--- src/rtl/tumble_pkg.sv ---
// tumble_pkg: shared colour constants, FSM state and halt-reason encodings
//   BLUE/RED match the board's trigger colour encoding.
package tumble_pkg;
    localparam logic BLUE = 1'b0;
    localparam logic RED  = 1'b1;
    typedef enum logic [1:0] {IDLE, TRIG, FLIGHT, HALT} state_t;
    typedef enum logic [1:0] {NONE, INTERCEPT, EMPTY, FAULT} reason_t;
endpackage

--- src/rtl/tumble_watchdog.sv ---
// tumble_watchdog: FLIGHT stall detector (down-counter)
//   clk, rst : clock, synchronous active-high reset
//   load     : reload the count to TIMEOUT-1 (held while not in FLIGHT)
//   run      : count down one per cycle
//   expired  : high in the TIMEOUT-th running cycle
module tumble_watchdog #(
    parameter int W       = 16,
    parameter int TIMEOUT = 1000
) (
    input  logic clk,
    input  logic rst,
    input  logic load,
    input  logic run,
    output logic expired
);
    logic [W-1:0] cnt;
    always_ff @(posedge clk) begin
        if (rst || load) cnt <= W'(TIMEOUT - 1);
        else if (run && cnt != '0) cnt <= cnt - 1'b1;
    end
    assign expired = run && cnt == '0;
endmodule

--- src/rtl/ball_sequencer.sv ---
// ball_sequencer: turns start/exit events into registered blue/red trigger pulses
//   Inputs : clk, rst, start, start_color, exit_left, exit_right, intercept,
//            no_balls, clear
//   Outputs: blue_trigger, red_trigger (flopped pulses), busy, halted,
//            halt_reason, launched (saturating launch count)
//   Macro BALL_SEQUENCER_WATCHDOG_EN builds the FLIGHT stall watchdog.
module ball_sequencer
    import tumble_pkg::*;
#(
    parameter int PULSE_LEN = 2,
    parameter int TIMEOUT   = 1000,
    parameter int COUNT_W   = 6
) (
    input  logic               clk,
    input  logic               rst,
    input  logic               start,
    input  logic               start_color,
    input  logic               exit_left,
    input  logic               exit_right,
    input  logic               intercept,
    input  logic               no_balls,
    input  logic               clear,
    output logic               blue_trigger,
    output logic               red_trigger,
    output logic               busy,
    output logic               halted,
    output logic [1:0]         halt_reason,
    output logic [COUNT_W-1:0] launched
);
    state_t     state, nxt;
    reason_t    reason, nxt_reason;
    logic       color, nxt_color;
    logic [3:0] cnt;
    logic       first;
    logic       wd_expired;

`ifdef BALL_SEQUENCER_WATCHDOG_EN
    tumble_watchdog #(.W(16), .TIMEOUT(TIMEOUT)) u_wd (
        .clk     (clk),
        .rst     (rst),
        .load    (state != FLIGHT),
        .run     (state == FLIGHT),
        .expired (wd_expired)
    );
`else
    // TIMEOUT is always >= 2, so expiry is tied low without a watchdog
    assign wd_expired = (TIMEOUT == 0);
`endif

    always_comb begin
        nxt        = state;
        nxt_color  = color;
        nxt_reason = reason;
        case (state)
            IDLE: if (start) begin
                nxt       = TRIG;
                nxt_color = start_color;
            end
            TRIG: if (cnt == 4'(PULSE_LEN - 1)) nxt = FLIGHT;
            FLIGHT: begin
                if (first && no_balls) begin
                    nxt        = HALT;
                    nxt_reason = EMPTY;
                end else if (intercept) begin
                    nxt        = HALT;
                    nxt_reason = INTERCEPT;
                end else if (exit_left && exit_right) begin
                    nxt        = HALT;
                    nxt_reason = FAULT;
                end else if (exit_left) begin
                    nxt       = TRIG;
                    nxt_color = BLUE;
                end else if (exit_right) begin
                    nxt       = TRIG;
                    nxt_color = RED;
                end else if (wd_expired) begin
                    nxt        = HALT;
                    nxt_reason = FAULT;
                end
            end
            HALT: if (clear) begin
                nxt        = IDLE;
                nxt_reason = NONE;
            end
            default: nxt = IDLE;
        endcase
    end

    // Triggers are decoded from the next state so they rise on the same edge TRIG is entered
    always_ff @(posedge clk) begin
        if (rst) begin
            state        <= IDLE;
            reason       <= NONE;
            color        <= BLUE;
            cnt          <= '0;
            first        <= 1'b0;
            blue_trigger <= 1'b0;
            red_trigger  <= 1'b0;
            launched     <= '0;
        end else begin
            state        <= nxt;
            reason       <= nxt_reason;
            color        <= nxt_color;
            cnt          <= (state == TRIG && nxt == TRIG) ? cnt + 4'd1 : 4'd0;
            first        <= state == TRIG && nxt == FLIGHT;
            blue_trigger <= nxt == TRIG && nxt_color == BLUE;
            red_trigger  <= nxt == TRIG && nxt_color == RED;
            if (nxt == TRIG && state != TRIG && launched != '1) launched <= launched + 1'b1;
        end
    end

    assign busy        = state == TRIG || state == FLIGHT;
    assign halted      = state == HALT;
    assign halt_reason = reason;
endmodule
--- config.mk ---
export PLATFORM = ihp-sg13g2
export DESIGN_NAME = ball_sequencer
export DESIGN_NICKNAME = d
export VERILOG_FILES = /design/src/rtl/tumble_pkg.sv /design/src/rtl/tumble_watchdog.sv /design/src/rtl/ball_sequencer.sv
export SDC_FILE = /design/constraint.sdc
export NUM_CORES = 1
export LEC_CHECK = 0
export ABC_AREA = 0
export BUFFER_PORTS_ARGS = -buffer_cell sg13g2_buf_2
export CAP_MARGIN = 40
export CORE_AREA = 25 25 88 91
export DETAILED_ROUTE_END_ITERATION = 7
export DIE_AREA = 0 0 113 116
export GPL_TIMING_DRIVEN = 1
export PLACE_DENSITY = 0.81
export REMOVE_ABC_BUFFERS = 1
export SYNTH_ARGS = -nofsm -noshare
export SYNTH_HDL_FRONTEND = slang
export SYNTH_SLANG_ARGS = --single-unit
export TNS_END_PERCENT = 5
--- constraint.sdc ---
create_clock -name clk -period 1.24 [get_ports clk]
set_input_delay 0.248 -clock clk [delete_from_list [all_inputs] [get_ports clk]]
set_output_delay 0.248 -clock clk [all_outputs]
set_load 0.005 [all_outputs]
--- ihp-sg13g2_excerpts/config.mk ---
# Some lines of ihp-sg13g2/config.mk
# A value set with ?= is a default, which the design's own settings replace.
export DONT_USE_CELLS += \
sg13g2_lgcp_1 \
sg13g2_sighold \
sg13g2_slgcp_1 \
sg13g2_dfrbp_2
export IO_PLACER_V ?= Metal2
export IO_PLACER_H ?= Metal3
export MIN_ROUTING_LAYER    ?= Metal2
export MAX_ROUTING_LAYER    ?= Metal5
--- ihp-sg13g2_excerpts/tech.lef ---
# Some lines of ihp-sg13g2/lef/sg13g2_tech.lef
LAYER Metal2
  TYPE ROUTING ;
  DIRECTION VERTICAL ;
  PITCH 0.48 ;
  WIDTH 0.20 ;
END Metal2
LAYER Metal3
  TYPE ROUTING ;
  DIRECTION HORIZONTAL ;
  PITCH 0.42 ;
  WIDTH 0.20 ;
END Metal3
LAYER Metal4
  TYPE ROUTING ;
  DIRECTION VERTICAL ;
  PITCH 0.48 ;
  WIDTH 0.20 ;
END Metal4
LAYER Metal5
  TYPE ROUTING ;
  DIRECTION HORIZONTAL ;
  PITCH 0.42 ;
  WIDTH 0.20 ;
END Metal5
# Some lines of ihp-sg13g2/lef/sg13g2_stdcell.lef
SITE CoreSite
  CLASS CORE ;
  SIZE 0.48 BY 3.78 ;
END CoreSite
--- ihp-sg13g2_excerpts/setRC.tcl ---
# Some lines of ihp-sg13g2/setRC.tcl
# kohm/um and pF/um, for estimates until the routed wires are extracted.
set_layer_rc -layer Metal2 -resistance 2.53519E-03 -capacitance 1.69121E-04
set_layer_rc -layer Metal3 -resistance 1.54329E-03 -capacitance 1.82832E-04
set_layer_rc -layer Metal4 -resistance 6.31424E-04 -capacitance 1.66454E-04
set_layer_rc -layer Metal5 -resistance 6.84051E-04 -capacitance 8.57431E-05
set_wire_rc -signal -resistance 2.07259E-03 -capacitance 1.73072E-04
set_wire_rc -clock -resistance 2.48603E-03 -capacitance 1.44812E-04
--- ihp-sg13g2_excerpts/cells.lib ---
/* Excerpt of the cell library that the flow read, with its values unchanged. Cells: for some kinds
   of gate, the type with the most total area after synthesis of run 1. Some cells of the worst
   setup path after layout of run 1 are included. Some of that path's arcs have their delay table,
   in full. Where several tables fit an arc's edges, the slowest sets its delay; tables that set no
   delay on this path are left out. Other cells, attributes and tables are omitted. */
/* ihp-sg13g2/lib/sg13g2_stdcell_typ_1p20V_25C.lib */
library (sg13g2_stdcell_typ_1p20V_25C) {
  delay_model : table_lookup;
  capacitive_load_unit (1,pf);
  leakage_power_unit : "1pW";
  time_unit : "1ns";
  voltage_unit : "1V";
  input_threshold_pct_fall : 50;
  input_threshold_pct_rise : 50;
  nom_temperature : 25;
  nom_voltage : 1.2;
  output_threshold_pct_fall : 50;
  output_threshold_pct_rise : 50;
  slew_lower_threshold_pct_fall : 20;
  slew_lower_threshold_pct_rise : 20;
  slew_upper_threshold_pct_fall : 80;
  slew_upper_threshold_pct_rise : 80;
  operating_conditions (sg13g2_stdcell_typ_1p20V_25C) {
    process : 1;
    temperature : 25;
    voltage : 1.2;
  }
  lu_table_template (TIMING_DELAY_7x7ds1) {
    variable_1 : input_net_transition;
    variable_2 : total_output_net_capacitance;
  }
  cell (sg13g2_a21oi_1) {
    area : 9.072;
    cell_leakage_power : 114.477;
    pin (Y) {
      direction : "output";
      function : "!((A1*A2)+B1)";
      max_capacitance : 0.3;
      timing () {
        related_pin : "A1";
        timing_sense : negative_unate;
        timing_type : combinational;
        cell_fall (TIMING_DELAY_7x7ds1) {
          index_1 ("0.0186, 0.0966, 0.174, 0.3294, 0.6408, 1.263, 2.5074");
          index_2 ("0.001, 0.0234, 0.039, 0.0648, 0.108, 0.18, 0.3");
          values ( \
            "0.0394872, 0.134277, 0.198303, 0.303911, 0.480465, 0.77393, 1.26324", \
            "0.0686326, 0.176287, 0.240891, 0.346468, 0.522885, 0.816986, 1.30587", \
            "0.0868663, 0.213236, 0.281434, 0.38842, 0.564757, 0.85844, 1.34795", \
            "0.112125, 0.271752, 0.351187, 0.467424, 0.647851, 0.941855, 1.43065", \
            "0.147382, 0.359059, 0.459309, 0.598676, 0.801644, 1.10879, 1.59943", \
            "0.194549, 0.483526, 0.615471, 0.796653, 1.04631, 1.40214, 1.92879", \
            "0.256659, 0.649864, 0.832757, 1.07519, 1.40579, 1.85542, 2.48437" \
          );
        }
      }
    }
    pin (A1) {
      direction : "input";
      capacitance : 0.00301392;
      rise_capacitance : 0.00298592;
      fall_capacitance : 0.00304192;
    }
    pin (A2) {
      direction : "input";
      capacitance : 0.00304949;
      rise_capacitance : 0.00309582;
      fall_capacitance : 0.00300316;
    }
    pin (B1) {
      direction : "input";
      capacitance : 0.00287829;
      rise_capacitance : 0.0029488;
      fall_capacitance : 0.00280779;
    }
  }
  cell (sg13g2_dfrbpq_1) {
    area : 48.9888;
    cell_leakage_power : 510.516;
    pin (Q) {
      direction : "output";
      function : "IQ";
      max_capacitance : 0.3;
    }
    pin (CLK) {
      direction : "input";
      capacitance : 0.00276968;
      rise_capacitance : 0.00296935;
      fall_capacitance : 0.00253673;
    }
    pin (D) {
      direction : "input";
      capacitance : 0.00141962;
      rise_capacitance : 0.00140953;
      fall_capacitance : 0.00142972;
    }
    pin (RESET_B) {
      direction : "input";
      capacitance : 0.00508666;
      rise_capacitance : 0.00509659;
      fall_capacitance : 0.00507838;
    }
    ff (IQ,IQN) {
      clear : "RESET_B'";
      clocked_on : "CLK";
      next_state : "D";
    }
  }
  cell (sg13g2_mux2_1) {
    area : 18.144;
    cell_leakage_power : 246.339;
    pin (X) {
      direction : "output";
      function : "(!S*A0)+(S*A1)";
      max_capacitance : 0.3;
      timing () {
        related_pin : "S";
        timing_sense : negative_unate;
        timing_type : combinational;
        when : "(A0 * !A1)";
        cell_rise (TIMING_DELAY_7x7ds1) {
          index_1 ("0.0186, 0.0966, 0.174, 0.3294, 0.6408, 1.263, 2.5074");
          index_2 ("0.001, 0.0234, 0.039, 0.0648, 0.108, 0.18, 0.3");
          values ( \
            "0.115562, 0.184804, 0.228487, 0.300162, 0.420002, 0.619189, 0.950864", \
            "0.148863, 0.218209, 0.261906, 0.333675, 0.453421, 0.652689, 0.984593", \
            "0.169573, 0.238893, 0.282511, 0.354227, 0.473924, 0.673092, 1.00505", \
            "0.198968, 0.268352, 0.312032, 0.383808, 0.503451, 0.702602, 1.03451", \
            "0.239616, 0.309238, 0.352924, 0.424786, 0.544443, 0.743686, 1.07545", \
            "0.291374, 0.361519, 0.405289, 0.477068, 0.596893, 0.796155, 1.12786", \
            "0.354329, 0.426147, 0.46997, 0.541779, 0.661602, 0.861093, 1.19323" \
          );
        }
      }
    }
    pin (A0) {
      direction : "input";
      capacitance : 0.00278055;
      rise_capacitance : 0.00282301;
      fall_capacitance : 0.00273808;
    }
    pin (A1) {
      direction : "input";
      capacitance : 0.00288461;
      rise_capacitance : 0.0029269;
      fall_capacitance : 0.00284232;
    }
    pin (S) {
      direction : "input";
      capacitance : 0.00505031;
      rise_capacitance : 0.00509659;
      fall_capacitance : 0.00500403;
    }
  }
  cell (sg13g2_nor2b_1) {
    area : 9.072;
    cell_leakage_power : 130.258;
    pin (Y) {
      direction : "output";
      function : "!(A+!B_N)";
      max_capacitance : 0.3;
    }
    pin (A) {
      direction : "input";
      capacitance : 0.00292348;
      rise_capacitance : 0.00299738;
      fall_capacitance : 0.00284958;
    }
    pin (B_N) {
      direction : "input";
      capacitance : 0.00226593;
      rise_capacitance : 0.00229613;
      fall_capacitance : 0.00223574;
    }
  }
  cell (sg13g2_nor3_2) {
    area : 16.3296;
    pin (Y) {
      direction : "output";
      function : "!(A+B+C)";
      max_capacitance : 0.6;
      timing () {
        related_pin : "C";
        timing_sense : negative_unate;
        timing_type : combinational;
        cell_rise (TIMING_DELAY_7x7ds1) {
          index_1 ("0.0186, 0.0966, 0.174, 0.3294, 0.6408, 1.263, 2.5074");
          index_2 ("0.001, 0.0468, 0.078, 0.1296, 0.216, 0.36, 0.6");
          values ( \
            "0.0462979, 0.253526, 0.390759, 0.617562, 0.997037, 1.62928, 2.68308", \
            "0.0695274, 0.282839, 0.420789, 0.648393, 1.02916, 1.66096, 2.71514", \
            "0.0837911, 0.313448, 0.451341, 0.678827, 1.05892, 1.69223, 2.74592", \
            "0.103388, 0.372808, 0.514885, 0.74282, 1.1224, 1.75539, 2.80949", \
            "0.131708, 0.469908, 0.631673, 0.872589, 1.25616, 1.88833, 2.94145", \
            "0.171893, 0.606864, 0.806901, 1.08925, 1.50625, 2.1514, 3.20189", \
            "0.229713, 0.794729, 1.05377, 1.40776, 1.91268, 2.63493, 3.73142" \
          );
        }
      }
    }
    pin (A) {
      direction : "input";
      capacitance : 0.00575969;
      rise_capacitance : 0.00569391;
      fall_capacitance : 0.00582547;
    }
    pin (B) {
      direction : "input";
      capacitance : 0.0057518;
      rise_capacitance : 0.00575015;
      fall_capacitance : 0.00575344;
    }
    pin (C) {
      direction : "input";
      capacitance : 0.00557185;
      rise_capacitance : 0.00574315;
      fall_capacitance : 0.00540054;
    }
  }
  cell (sg13g2_o21ai_1) {
    area : 9.072;
    cell_leakage_power : 126.64;
    pin (Y) {
      direction : "output";
      function : "!((A1+A2)*B1)";
      max_capacitance : 0.3;
    }
    pin (A1) {
      direction : "input";
      capacitance : 0.00337155;
      rise_capacitance : 0.00346418;
      fall_capacitance : 0.00327892;
    }
    pin (A2) {
      direction : "input";
      capacitance : 0.0033406;
      rise_capacitance : 0.00352754;
      fall_capacitance : 0.00315366;
    }
    pin (B1) {
      direction : "input";
      capacitance : 0.00320963;
      rise_capacitance : 0.00329962;
      fall_capacitance : 0.00311964;
    }
  }
}
== The excerpt's cells in the synthesized netlist of run 1 ==
{| class="wikitable"
|+ Instances and area
! cell !! count !! area (sq um)
|-
| dfrbpq_1 || 18 || 881.8
|-
| nor2b_1 || 12 || 108.9
|-
| a21oi_1 || 8 || 72.6
|-
| mux2_1 || 4 || 72.6
|-
| o21ai_1 || 8 || 72.6
|-
| nor3_2 || 1 || 16.3
|-
| other types (25) || 63 || 644.1
|-
| all cells || 114 || 1868.8
|}

== Cell delays on the worst setup path of the routed design of run 1 ==
Extracted parasitics: loads include the wires, and delays are computed at the effective capacitance, not at the whole load.

* Kind: register to register
* Clock arrival at the launching flip-flop: 0.1955 ns

{| class="wikitable"
|+ Arc by arc
! cell !! timing arc !! edge in and out !! input wire delay (ns) !! input transition (ns) !! fanout !! load (pF) !! cell delay (ns)
|-
| dfrbpq_1 || CLK to Q || rise to fall || 0.0000 || 0.0605 || 4 || 0.0232 || 0.2288
|-
| nor2_1 || A to Y || fall to rise || 0.0001 || 0.0774 || 2 || 0.0090 || 0.1082
|-
| a21oi_1 || A1 to Y || rise to fall || 0.0001 || 0.0936 || 2 || 0.0111 || 0.1157
|-
| nor3_2 || C to Y || fall to rise || 0.0001 || 0.0896 || 7 || 0.0375 || 0.2363
|-
| buf_2 || A to X || rise to rise || 0.0008 || 0.2635 || 3 || 0.0119 || 0.1558
|-
| nor2_1 || A to Y || rise to fall || 0.0000 || 0.0445 || 1 || 0.0090 || 0.0545
|-
| mux2_1 || S to X || fall to rise || 0.0001 || 0.0438 || 1 || 0.0017 || 0.1285
|}

* Data arrival time: 1.2245 ns
* Required time: 1.3211 ns
* Setup slack: 0.0966 ns

==> results of run 1 <==
-- area by class of cell --
type,instances,area [um^2]
tie,18,131
multi-input combinational,87,875
inverter,4,21.8
sequential,18,885
fill,230,1790
clock inverter,2,10.9
clock buffer,5,45.4
timing repair buffer,30,256
-- report_power, final --
part           switching [mW]  total, mW  internal [mW]
logic                  0.0577      0.108         0.0500
registers              0.0125      0.819          0.807
clock network           0.127      0.212         0.0849
-- logic make-up (layout without fill, tap and decap cells) --
family / after synthesis / after routing
muxes: 4 / 4
and+or+nand+nor: 59 / 59
AOI/OAI and AO/OA: 20 / 20
xor gates and xnor gates: 4 / 4
DFF: 18 / 18
buffers and inverters: 8 / 41
other: 1 / 18
-- flip-flops by register name, summed over array words and instances (netlist names) --
register      count
halt_reason       2
color             1
launched          6
state             2
cnt               4
red_trigger       1
blue_trigger      1
first             1
-- worst max-delay path, cell delays in order, from the launching register on --
cell      delay [ns]
dfrbpq_1        0.23
nor2_1          0.11
a21oi_1         0.12
nor3_2          0.24
buf_2           0.16
nor2_1          0.05
mux2_1          0.13
-- metal layers --
metal | vias to the layer above | global-route usage (%) | routed length, um
Metal3 | 17 | 5.91 | 1520
Metal5 | - | 0 | 0
Metal2 | 379 | 9.99 | 1820
Metal1 | 484 | - | -
Metal4 | 0 | 0 | 108
-- per-stage QoR --
stage	instance area [um^2]	setup WS, ns	cells
floorplan	1910	0.180	127
global placement	2160	0.0754	156
detailed placement	2160	0.0237	156
CTS	2210	0.0716	163
global route	2220	0.0139	164
finish	2220	0.0966	164
-- worst max path at each step --
| stage | from | to | slack, ns | cells past startpoint |
|---|---|---|---|---|
| after detailed placement | no_balls | launched[2] | 0.02 | 6 |
| final | cnt[2] | launched[4] | 0.1 | 6 |
| after global placement | no_balls | launched[3] | 0.08 | 6 |
| after CTS | cnt[0] | launched[4] | 0.07 | 6 |
| after global routing | cnt[2] | launched[4] | 0.01 | 6 |
| after floorplan | state[1] | launched[1] | 0.18 | 5 |
-- cell usage after synthesis (all sizes together) --
cell type   n
a21o        2
a21oi       8
a221oi      1
a22oi       1
and2        2
and3        1
and4        1
buf         4
dfrbpq     18
inv         4
mux2        4
nand2       8
nand2b      3
nand3       6
nand3b      2
nand4       1
nor2       13
nor2b      12
nor3        6
nor4        2
o21ai       8
or2         1
or3         1
tiehi       1
xnor2       1
xor2        3
-- timing repair --
action                                  4_1_cts  5_1_grt
resized for setup                             0        3
endpoints found under the setup margin        0        5
setup buffers                                 0        1
hold buffers                                  0        0
==> impl_results.md, run 1 <==
* Areal power density over the cells at 512 nW/um^2
* Grt total ovfl at 0
* Flop and latch count out of synthesis at 18
* Number of vias after detailed routing at 880
* Final GP Congestion at 0.508
* Remaining antenna violation count after routing at 0
* Setup TNS at 0 ns
* Ant. Diodes at 0
* Remaining routing DRC violations at 0
* Area share of the largest cell type after synthesis at ~47%
* Vertical extent of the die at 116 um
* Clk sinks at 18
* Total GRT Usage at roughly 3.9%
* Wire length of the first global-routing pass at between 5 and 6 mm
* Clock insertion delay at the later pin of the skew report at around 0.20 ns
* Max Fanout on Critical Path at 7
* Final hold violations at 0
* Sequential element share of the synthesized area at 47.2%
* FF-to-FF setup slack at 0.1 ns
* Required arrival time at the worst endpoint at 1.32 ns
* Max-fanout violation count at 0
* Number of warnings reported in the yosys synthesis log at 1
* Multiplexer share of the synthesized area at 3.88%
* Buffer levels on the longest clock path at 2
* Detailed router's first-iteration violation count at 98
* Hold path endpoint: cnt[0]
* Final setup vio count at 0
* Arrival time at the worst endpoint at 1.22 ns
* Top cells by area, synth: dfrbpq_1, nor2b_1, nor2_1, a21oi_1, mux2_1
* Crit start category: register
* Top cell type by total area after synthesis: dfrbpq_1
* Reg-to-Reg End: launched[4]
* Number of antenna violations at the first check in global routing at 0
* Register clock-pin slew on the reported worst setup and hold paths at ~0.060 ns
* Final layout net count at 173
* Clock root buffer: buf_2
* Number of placed I/O pins at 21
* Total Wirelength at ~3.5 mm
* H-tree depth at 2
* Xor and xnor area share after synthesis at approximately 3.1%
* Leading cell type in the layout, fill and taps excluded: buf_2
* Vias per inst at ~5.4
* Well-Tap Cells at 0
* Worst hold path startpoint: cnt[0]
* IO Port Bufs at 20
* Fmax at 875 MHz
* Critical Path Sink Type: register
* Tmin final at 1.14 ns
* Number of buffers added by the clock tree synthesis step at 5
* Maximum number of pins on one net before global-route repair at 9
* Simple logic cell fraction of the synthesized area at 29.3%
* Number of violations of the max-capacitance limit at 0
* Slew at the pin closest to its max-slew limit at roughly 0.26 ns
* Vias in the first global route at approximately 890
* Initial Util at 46.6%
* Floorplan core area at between 4000 and 5000 um^2
* Number of instances in the synthesized netlist at 114
* Largest family of logic cells by synthesized area: simple AND/OR/NAND/NOR gates
* Worst hold path stage count at 1
* Floorplan die area at 13,100 um^2
* Setup repair after global routing missed its margin: no
* Power consumption at between 1 and 1.5 mW
* Worst R2R Start: cnt[2]
* CTS tree: done
* Category of the most critical setup path: reg -> reg
* Area of the mapped netlist at roughly 1900 um^2
* Number of pins with negative max-slew slack in the final report at 0
* Depth of the most critical reg-to-reg path at 6
* Final Util at 55.5%
* Drt first pass iters at 4
* Worst rel slew slack at between 80% and 90%
* Per-cell routed wire length at 21.0 um
* Commonest non-fill, non-tap cells in the layout: buf_2, tiehi, dfrbpq_1
* Fraction of final layout cells sized beyond drive strength 1 at 20.1%
* Worst-case clock skew at 0.00871 ns
* Final period utilization at between 90% and 100%
* Leakage component of the power at 120 nW
* Site row count at 17
* Synth-to-Final Area Change at 19.0%
* Die span in x at 113 um
* Peak supply drop at 7.09 mV
* Mean area per synthesized cell at 16.4 um^2
* Kind of path behind the tightest hold check: reg -> reg
* Distinct cell type count after synthesis at 31
* Run status: finished clean
* Detailed placer's ending HPWL at 2.73 mm
* Compound-Gate Fraction of Synth Area at 10.5%
* Hold Worst Slack at 0.296 ns
(Power assumes the default switching activity.)
==> run 2: changes to the inputs <==
==> constraint.sdc (replaced) <==
create_clock -name clk -period 1.1 [get_ports clk]
set_input_delay 0.22 -clock clk [delete_from_list [all_inputs] [get_ports clk]]
set_output_delay 0.22 -clock clk [all_outputs]
set_load 0.005 [all_outputs]
==> impl_results.md, run 2 (synthesis results as in run 1) <==
* Run status: finished clean
* Ant. Diodes at 0 (unchanged)
* CTS Hold Buffers Added at 0 (unchanged)
* Category of the most critical setup path: reg -> reg
* Synth-to-Final Area Change at 28.1%
* Per-cell routed wire length at 20.4 um (-3.3%)
* Total GRT Usage at 4.13% (+0.26 points)
* Fraction of final layout cells sized beyond drive strength 1 at 22.2% (+2.1 points)
* Floorplan die area at 13,100 um^2 (unchanged)
* Total Wirelength at 3.67 mm (+6.2%)
* Areal power density over the cells at 546 nW/um^2 (+6.5%)
* Reg-to-Reg End: launched[3]
* Final GP Congestion at 0.516 (+1.7%)
* Clk sinks at 18 (unchanged)
* Worst R2R Start: state[1]
* Final setup vio count at 0 (unchanged)
* Leading cell type in the layout, fill and taps excluded: buf_2
* Wire length of the first global-routing pass at 5.83 mm (+7.6%)
* Clock root buffer: buf_2
* Biggest register: launched
* Buffer levels on the longest clock path at 2 (unchanged)
* Worst hold path startpoint: rst
* Worst rel slew slack at 91.4% (+1.9 points)
* Final hold violations at 0 (unchanged)
* IO Port Bufs at 20 (unchanged)
* Max Fanout on Critical Path at 7 (unchanged)
* Vias in the first global route at 954 (+7.7%)
* Depth of the most critical reg-to-reg path at 6 (unchanged)
* Initial Util at 46.6% (unchanged)
* Clock insertion delay at the later pin of the skew report at 0.20 ns (about the same)
* Grt total ovfl at 0 (unchanged)
* Worst hold path stage count at 2 (+1)
* Kind of path behind the tightest hold check: in -> reg
* H-tree depth at 2 (unchanged)
* Crit start category: register
* Non-Filler Cell Area, Final at 2390 um^2 (+7.6%)
* Worst-case clock skew at 0.00366 ns (-0.00505 ns)
* Slew at the pin closest to its max-slew limit at 0.216 ns (-0.0477 ns)
* Number of placed I/O pins at 21 (unchanged)
* Hold path endpoint: launched[0]
* Required arrival time at the worst endpoint at 1.19 ns (-0.13 ns)
* Detailed router's first-iteration violation count at 36 (-63%)
* Vias per inst at 5.33 (-0.71%)
* Critical Path Sink Type: register
* Tmin final at 1.06 ns (-0.0808 ns)
* Drt first pass iters at 4 (unchanged)
* Register clock-pin slew on the reported worst setup and hold paths at 0.06 ns (about the same)
* Floorplan core area at 4010 um^2 (unchanged)
* Peak supply drop at 6.88 mV (-3.0%)
* Number of buffers added by the clock tree synthesis step at 5 (unchanged)
* Number of violations of the max-capacitance limit at 0 (unchanged)
* Setup repair after global routing missed its margin: yes
* Remaining antenna violation count after routing at 0 (unchanged)
* Detailed placer's ending HPWL at 2.98 mm (+9.0%)
* Site row count at 17 (unchanged)
* Leakage component of the power at 109 nW (-9.3%)
* Vertical extent of the die at 116 um (unchanged)
* Remaining routing DRC violations at 0 (unchanged)
* Arrival time at the worst endpoint at 1.15 ns (-0.07 ns)
* Area post-placement at 2270 um^2 (+5.4%)
* Largest registers: launched x6, cnt x4
* Max-fanout violation count at 0 (unchanged)
* Final layout net count at 189 (+9.2%)
* Commonest non-fill, non-tap cells in the layout: buf_2, buf_1, tiehi
* Largest register FFs at 6 (unchanged)
* FF-to-FF setup slack at 0.04 ns (-0.06 ns)
* Number of antenna violations at the first check in global routing at 0 (unchanged)
* Fmax at 941 MHz (+7.6%)
* Number of vias after detailed routing at 959 (+9.0%)
* Number of pins with negative max-slew slack in the final report at 0 (unchanged)
* CTS tree: done
* Well-Tap Cells at 0 (unchanged)
* Hold Worst Slack at 0.187 ns (-0.110 ns)
* Die span in x at 113 um (unchanged)
* Final period utilization at 96.6% (+4.4 points)
* Maximum number of pins on one net before global-route repair at 8 (-1)
[run 2: worst max-delay path by stage]
stage                              to  slack [ns]      from  cells past startpoint
after floorplan           launched[1]        0.04  state[1]                      5
after global placement    launched[4]       -0.02  no_balls                      7
after detailed placement  launched[4]       -0.05     clear                      8
after CTS                 launched[3]       0.002  state[0]                      6
after global routing      launched[3]       -0.05  state[1]                      6
final                     launched[3]        0.04  state[1]                      6
[run 2: timing repair]
item / in CTS / in global routing
endpoints found under the setup margin: 5 / 10
setup buffers: 1 / 1
resized for setup: 1 / 7
pin swaps: 1 / 3
[run 2: worst max-delay path: stages (launching register included)]
cell      delay [ns]
dfrbpq_2        0.23
nor2_2          0.05
o21ai_1         0.11
nand3_1         0.12
buf_4           0.12
nor4_2          0.15
mux2_1          0.18
[run 2: per-stage QoR]
step	utilization, %	power [mW]	TNS, ns	worst slack (ns)	std cells
after floorplan	-	1.00	0	0.0400	127
after global placement	56.7	1.06	-0.0360	-0.0193	171
after detailed placement	56.7	1.07	-0.167	-0.0509	171
after CTS	58.7	1.31	0	0.00151	179
after global routing	59.7	1.36	-0.169	-0.0513	180
final	59.7	1.31	0	0.0374	180
[run 2: cell type report]
type                            instances  area [um^2]
Clock buffer                            5         45.4
Clock inverter                          2         10.9
Fill cell                             240         1620
Inverter                                4         21.8
Multi-Input combinational cell         87          902
Sequential cell                        18          885
Tie cell                               18          131
Timing Repair Buffer                   46          397
[run 2: metal layers]
layer | GRT usage, % | wire length [um] | vias up
Metal3 | 6.30 | 1520 | 31
Metal2 | 10.7 | 2010 | 411
Metal4 | 0 | 131 | 0
Metal1 | - | - | 517
Metal5 | 0 | 0 | -
[run 2: power by group]
| group | internal (mW) | switching (mW) |
|---|---|---|
| registers | 0.909 | 0.00910 |
| clock network | 0.0956 | 0.146 |
| logic | 0.0679 | 0.0781 |
==> run 3: changes to the inputs <==
--- a/config.mk
+++ b/config.mk
@@ -8,11 +8,12 @@
 export ABC_AREA = 0
 export BUFFER_PORTS_ARGS = -buffer_cell sg13g2_buf_2
 export CAP_MARGIN = 40
-export CORE_AREA = 25 25 88 91
+export CORE_ASPECT_RATIO = 1.25
+export CORE_MARGIN = 25
+export CORE_UTILIZATION = 35
 export DETAILED_ROUTE_END_ITERATION = 7
-export DIE_AREA = 0 0 113 116
 export GPL_TIMING_DRIVEN = 1
-export PLACE_DENSITY = 0.81
+export PLACE_DENSITY = 0.65
 export REMOVE_ABC_BUFFERS = 1
 export SYNTH_ARGS = -nofsm -noshare
 export SYNTH_HDL_FRONTEND = slang
==> impl_results.md, run 3 (synthesis results as in run 1) <==
* Drt first pass iters at 4 (unchanged)
* Largest registers: launched x6, cnt x4
* Vias per inst at 5.18 (-2.8%)
* Largest register FFs at 6 (unchanged)
* Vertical extent of the die at 132 um (+14%)
* Wire length of the first global-routing pass at 5.55 mm (-4.8%)
* Register clock-pin slew on the reported worst setup and hold paths at 0.04 ns (-0.02 ns)
* Fmax at 936 MHz (-0.58%)
* Category of the most critical setup path: reg -> reg
* Buffer levels on the longest clock path at 2 (unchanged)
* Remaining routing DRC violations at 0 (unchanged)
* Area post-placement at 2270 um^2 (-0.24%)
* Final GP Congestion at 0.485 (-6.1%)
* Grt total ovfl at 0 (unchanged)
* Commonest non-fill, non-tap cells in the layout: buf_1, buf_2, tiehi
* Setup repair after global routing missed its margin: yes
* IO Port Bufs at 20 (unchanged)
* Leading cell type in the layout, fill and taps excluded: buf_1
* Number of buffers added by the clock tree synthesis step at 5 (unchanged)
* Required arrival time at the worst endpoint at 1.17 ns (-0.02 ns)
* Arrival time at the worst endpoint at 1.14 ns (about the same)
* H-tree depth at 2 (unchanged)
* Final period utilization at 97.2% (+0.57 points)
* Area of the multi-input gates at 887 um^2 (-1.6%)
* CTS Hold Buffers Added at 0 (unchanged)
* Peak supply drop at 3.19 mV (-54%)
* Ant. Diodes at 0 (unchanged)
* Final setup vio count at 0 (unchanged)
* Die span in x at 115 um (+2.1%)
* Number of pins with negative max-slew slack in the final report at 0 (unchanged)
* Final hold violations at 0 (unchanged)
* Fill cell count at 340 (+42%)
* Number of placed I/O pins at 21 (unchanged)
* Non-Filler Cell Area, Final at 2400 um^2 (+0.46%)
* Clk sinks at 18 (unchanged)
* Leakage component of the power at 175 nW (+61%)
* Worst rel slew slack at 90.9% (-0.52 points)
* Worst hold path stage count at 2 (unchanged)
* Clock root buffer: buf_4
* Reg-to-Reg End: launched[4]
* Floorplan die area at 15,200 um^2 (+16%)
* Number of antenna violations at the first check in global routing at 0 (unchanged)
* Hold path endpoint: launched[5]
* FF-to-FF setup slack at 0.03 ns (about the same)
* Initial Util at 36.3% (-10 points)
* Worst R2R Start: state[1]
* Final layout net count at 189 (unchanged)
* Areal power density over the cells at 576 nW/um^2 (+5.5%)
* Kind of path behind the tightest hold check: in -> reg
* Max-fanout violation count at 0 (unchanged)
* Crit start category: register
* Depth of the most critical reg-to-reg path at 7 (+1)
* Number of vias after detailed routing at 932 (-2.8%)
* Run status: finished clean
* Fraction of final layout cells sized beyond drive strength 1 at 21.1% (-1.1 points)
* Slew at the pin closest to its max-slew limit at 0.229 ns (+0.0130 ns)
* Remaining antenna violation count after routing at 0 (unchanged)
* Biggest register: launched
* Clock insertion delay at the later pin of the skew report at 0.19 ns (about the same)
* Tmin final at 1.07 ns (+0.00623 ns)
* Site row count at 21 (+4)
* Maximum number of pins on one net before global-route repair at 9 (+1)
* Synth-to-Final Area Change at 28.6%
* Well-Tap Cells at 0 (unchanged)
* Detailed placer's ending HPWL at 2.89 mm (-2.9%)
* CTS tree: done
* Vias in the first global route at 925 (-3.0%)
* Total Wirelength at 3.58 mm (-2.3%)
* Max Fanout on Critical Path at 7 (unchanged)
* Total GRT Usage at 3.32% (-0.81 points)
* Worst-case clock skew at 0.00388 ns (+0.000228 ns)
* Critical Path Sink Type: register
* Worst hold path startpoint: rst
* Combined flip-flop and latch cell area at 885 um^2 (unchanged)
* Floorplan core area at 5140 um^2 (+28%)
* Detailed router's first-iteration violation count at 51 (+42%)
* Final Util at 46.7% (-13 points)
* Per-cell routed wire length at 19.9 um (-2.3%)
* Number of violations of the max-capacitance limit at 0 (unchanged)
## run 3: timing repair
item / in CTS / in global routing
resized for setup: 2 / 5
pin swaps: 1 / 3
setup buffers: 1 / 2
gates cloned: 0 / 0
endpoints found under the hold margin: 0 / 0
setup endpoints to repair: 3 / 8
## run 3: worst max-delay path by stage
stage             start          end  cells after the start
2_1_floorplan  state[1]  launched[1]                      5
3_3_place_gp   no_balls  launched[3]                      6
3_5_place_dp   no_balls  launched[1]                      6
4_1_cts        state[1]  launched[4]                      7
5_1_grt        state[1]  launched[4]                      7
6_report       state[1]  launched[4]                      7
## run 3: cell type report
type	instances	share of cell area [%]
clock buffers	5	3.02
clock inverters	2	0.453
inverters	4	0.906
multi-input cells	87	36.9
flip-flops and latches	18	36.8
tie cells	18	5.43
repair buffers	46	16.5
## run 3: report_power, final
part / internal (mW) / switching (mW)
combinational: 0.0654 / 0.0732
clock: 0.172 / 0.149
sequential: 0.914 / 0.0105
total: 1.15 / 0.232
## run 3: critical path, stage by stage (launching register included)
cell and delay [ns]:
dfrbpq_2 0.22, buf_8 0.09, nand3_1 0.05, nand2_1 0.08, nor3_2 0.20, buf_2 0.15
nor2_2 0.03, mux2_1 0.12
## run 3: layer usage
layer | GRT usage, % | wire length, um | share of wire [%]
Metal5 | 0 | 0 | 0
Metal4 | 0 | 56 | 1.6
Metal3 | 5.09 | 1450 | 41
Metal2 | 8.63 | 2070 | 58
## run 3: per-stage QoR
step / hold slack (ns) / setup slack [ns] / TNS [ns] / instances / total power [mW]
finish: 0.211 / 0.0312 / 0 / 180 / 1.38
detailed placement: 0.283 / -0.0455 / -0.112 / 170 / 1.07
CTS: 0.210 / 0.00387 / 0 / 178 / 1.39
global placement: 0.279 / -0.0168 / -0.0415 / 170 / 1.06
floorplan: 0.267 / 0.0400 / 0 / 127 / 1.00
global route: 0.208 / -0.0610 / -0.232 / 180 / 1.44
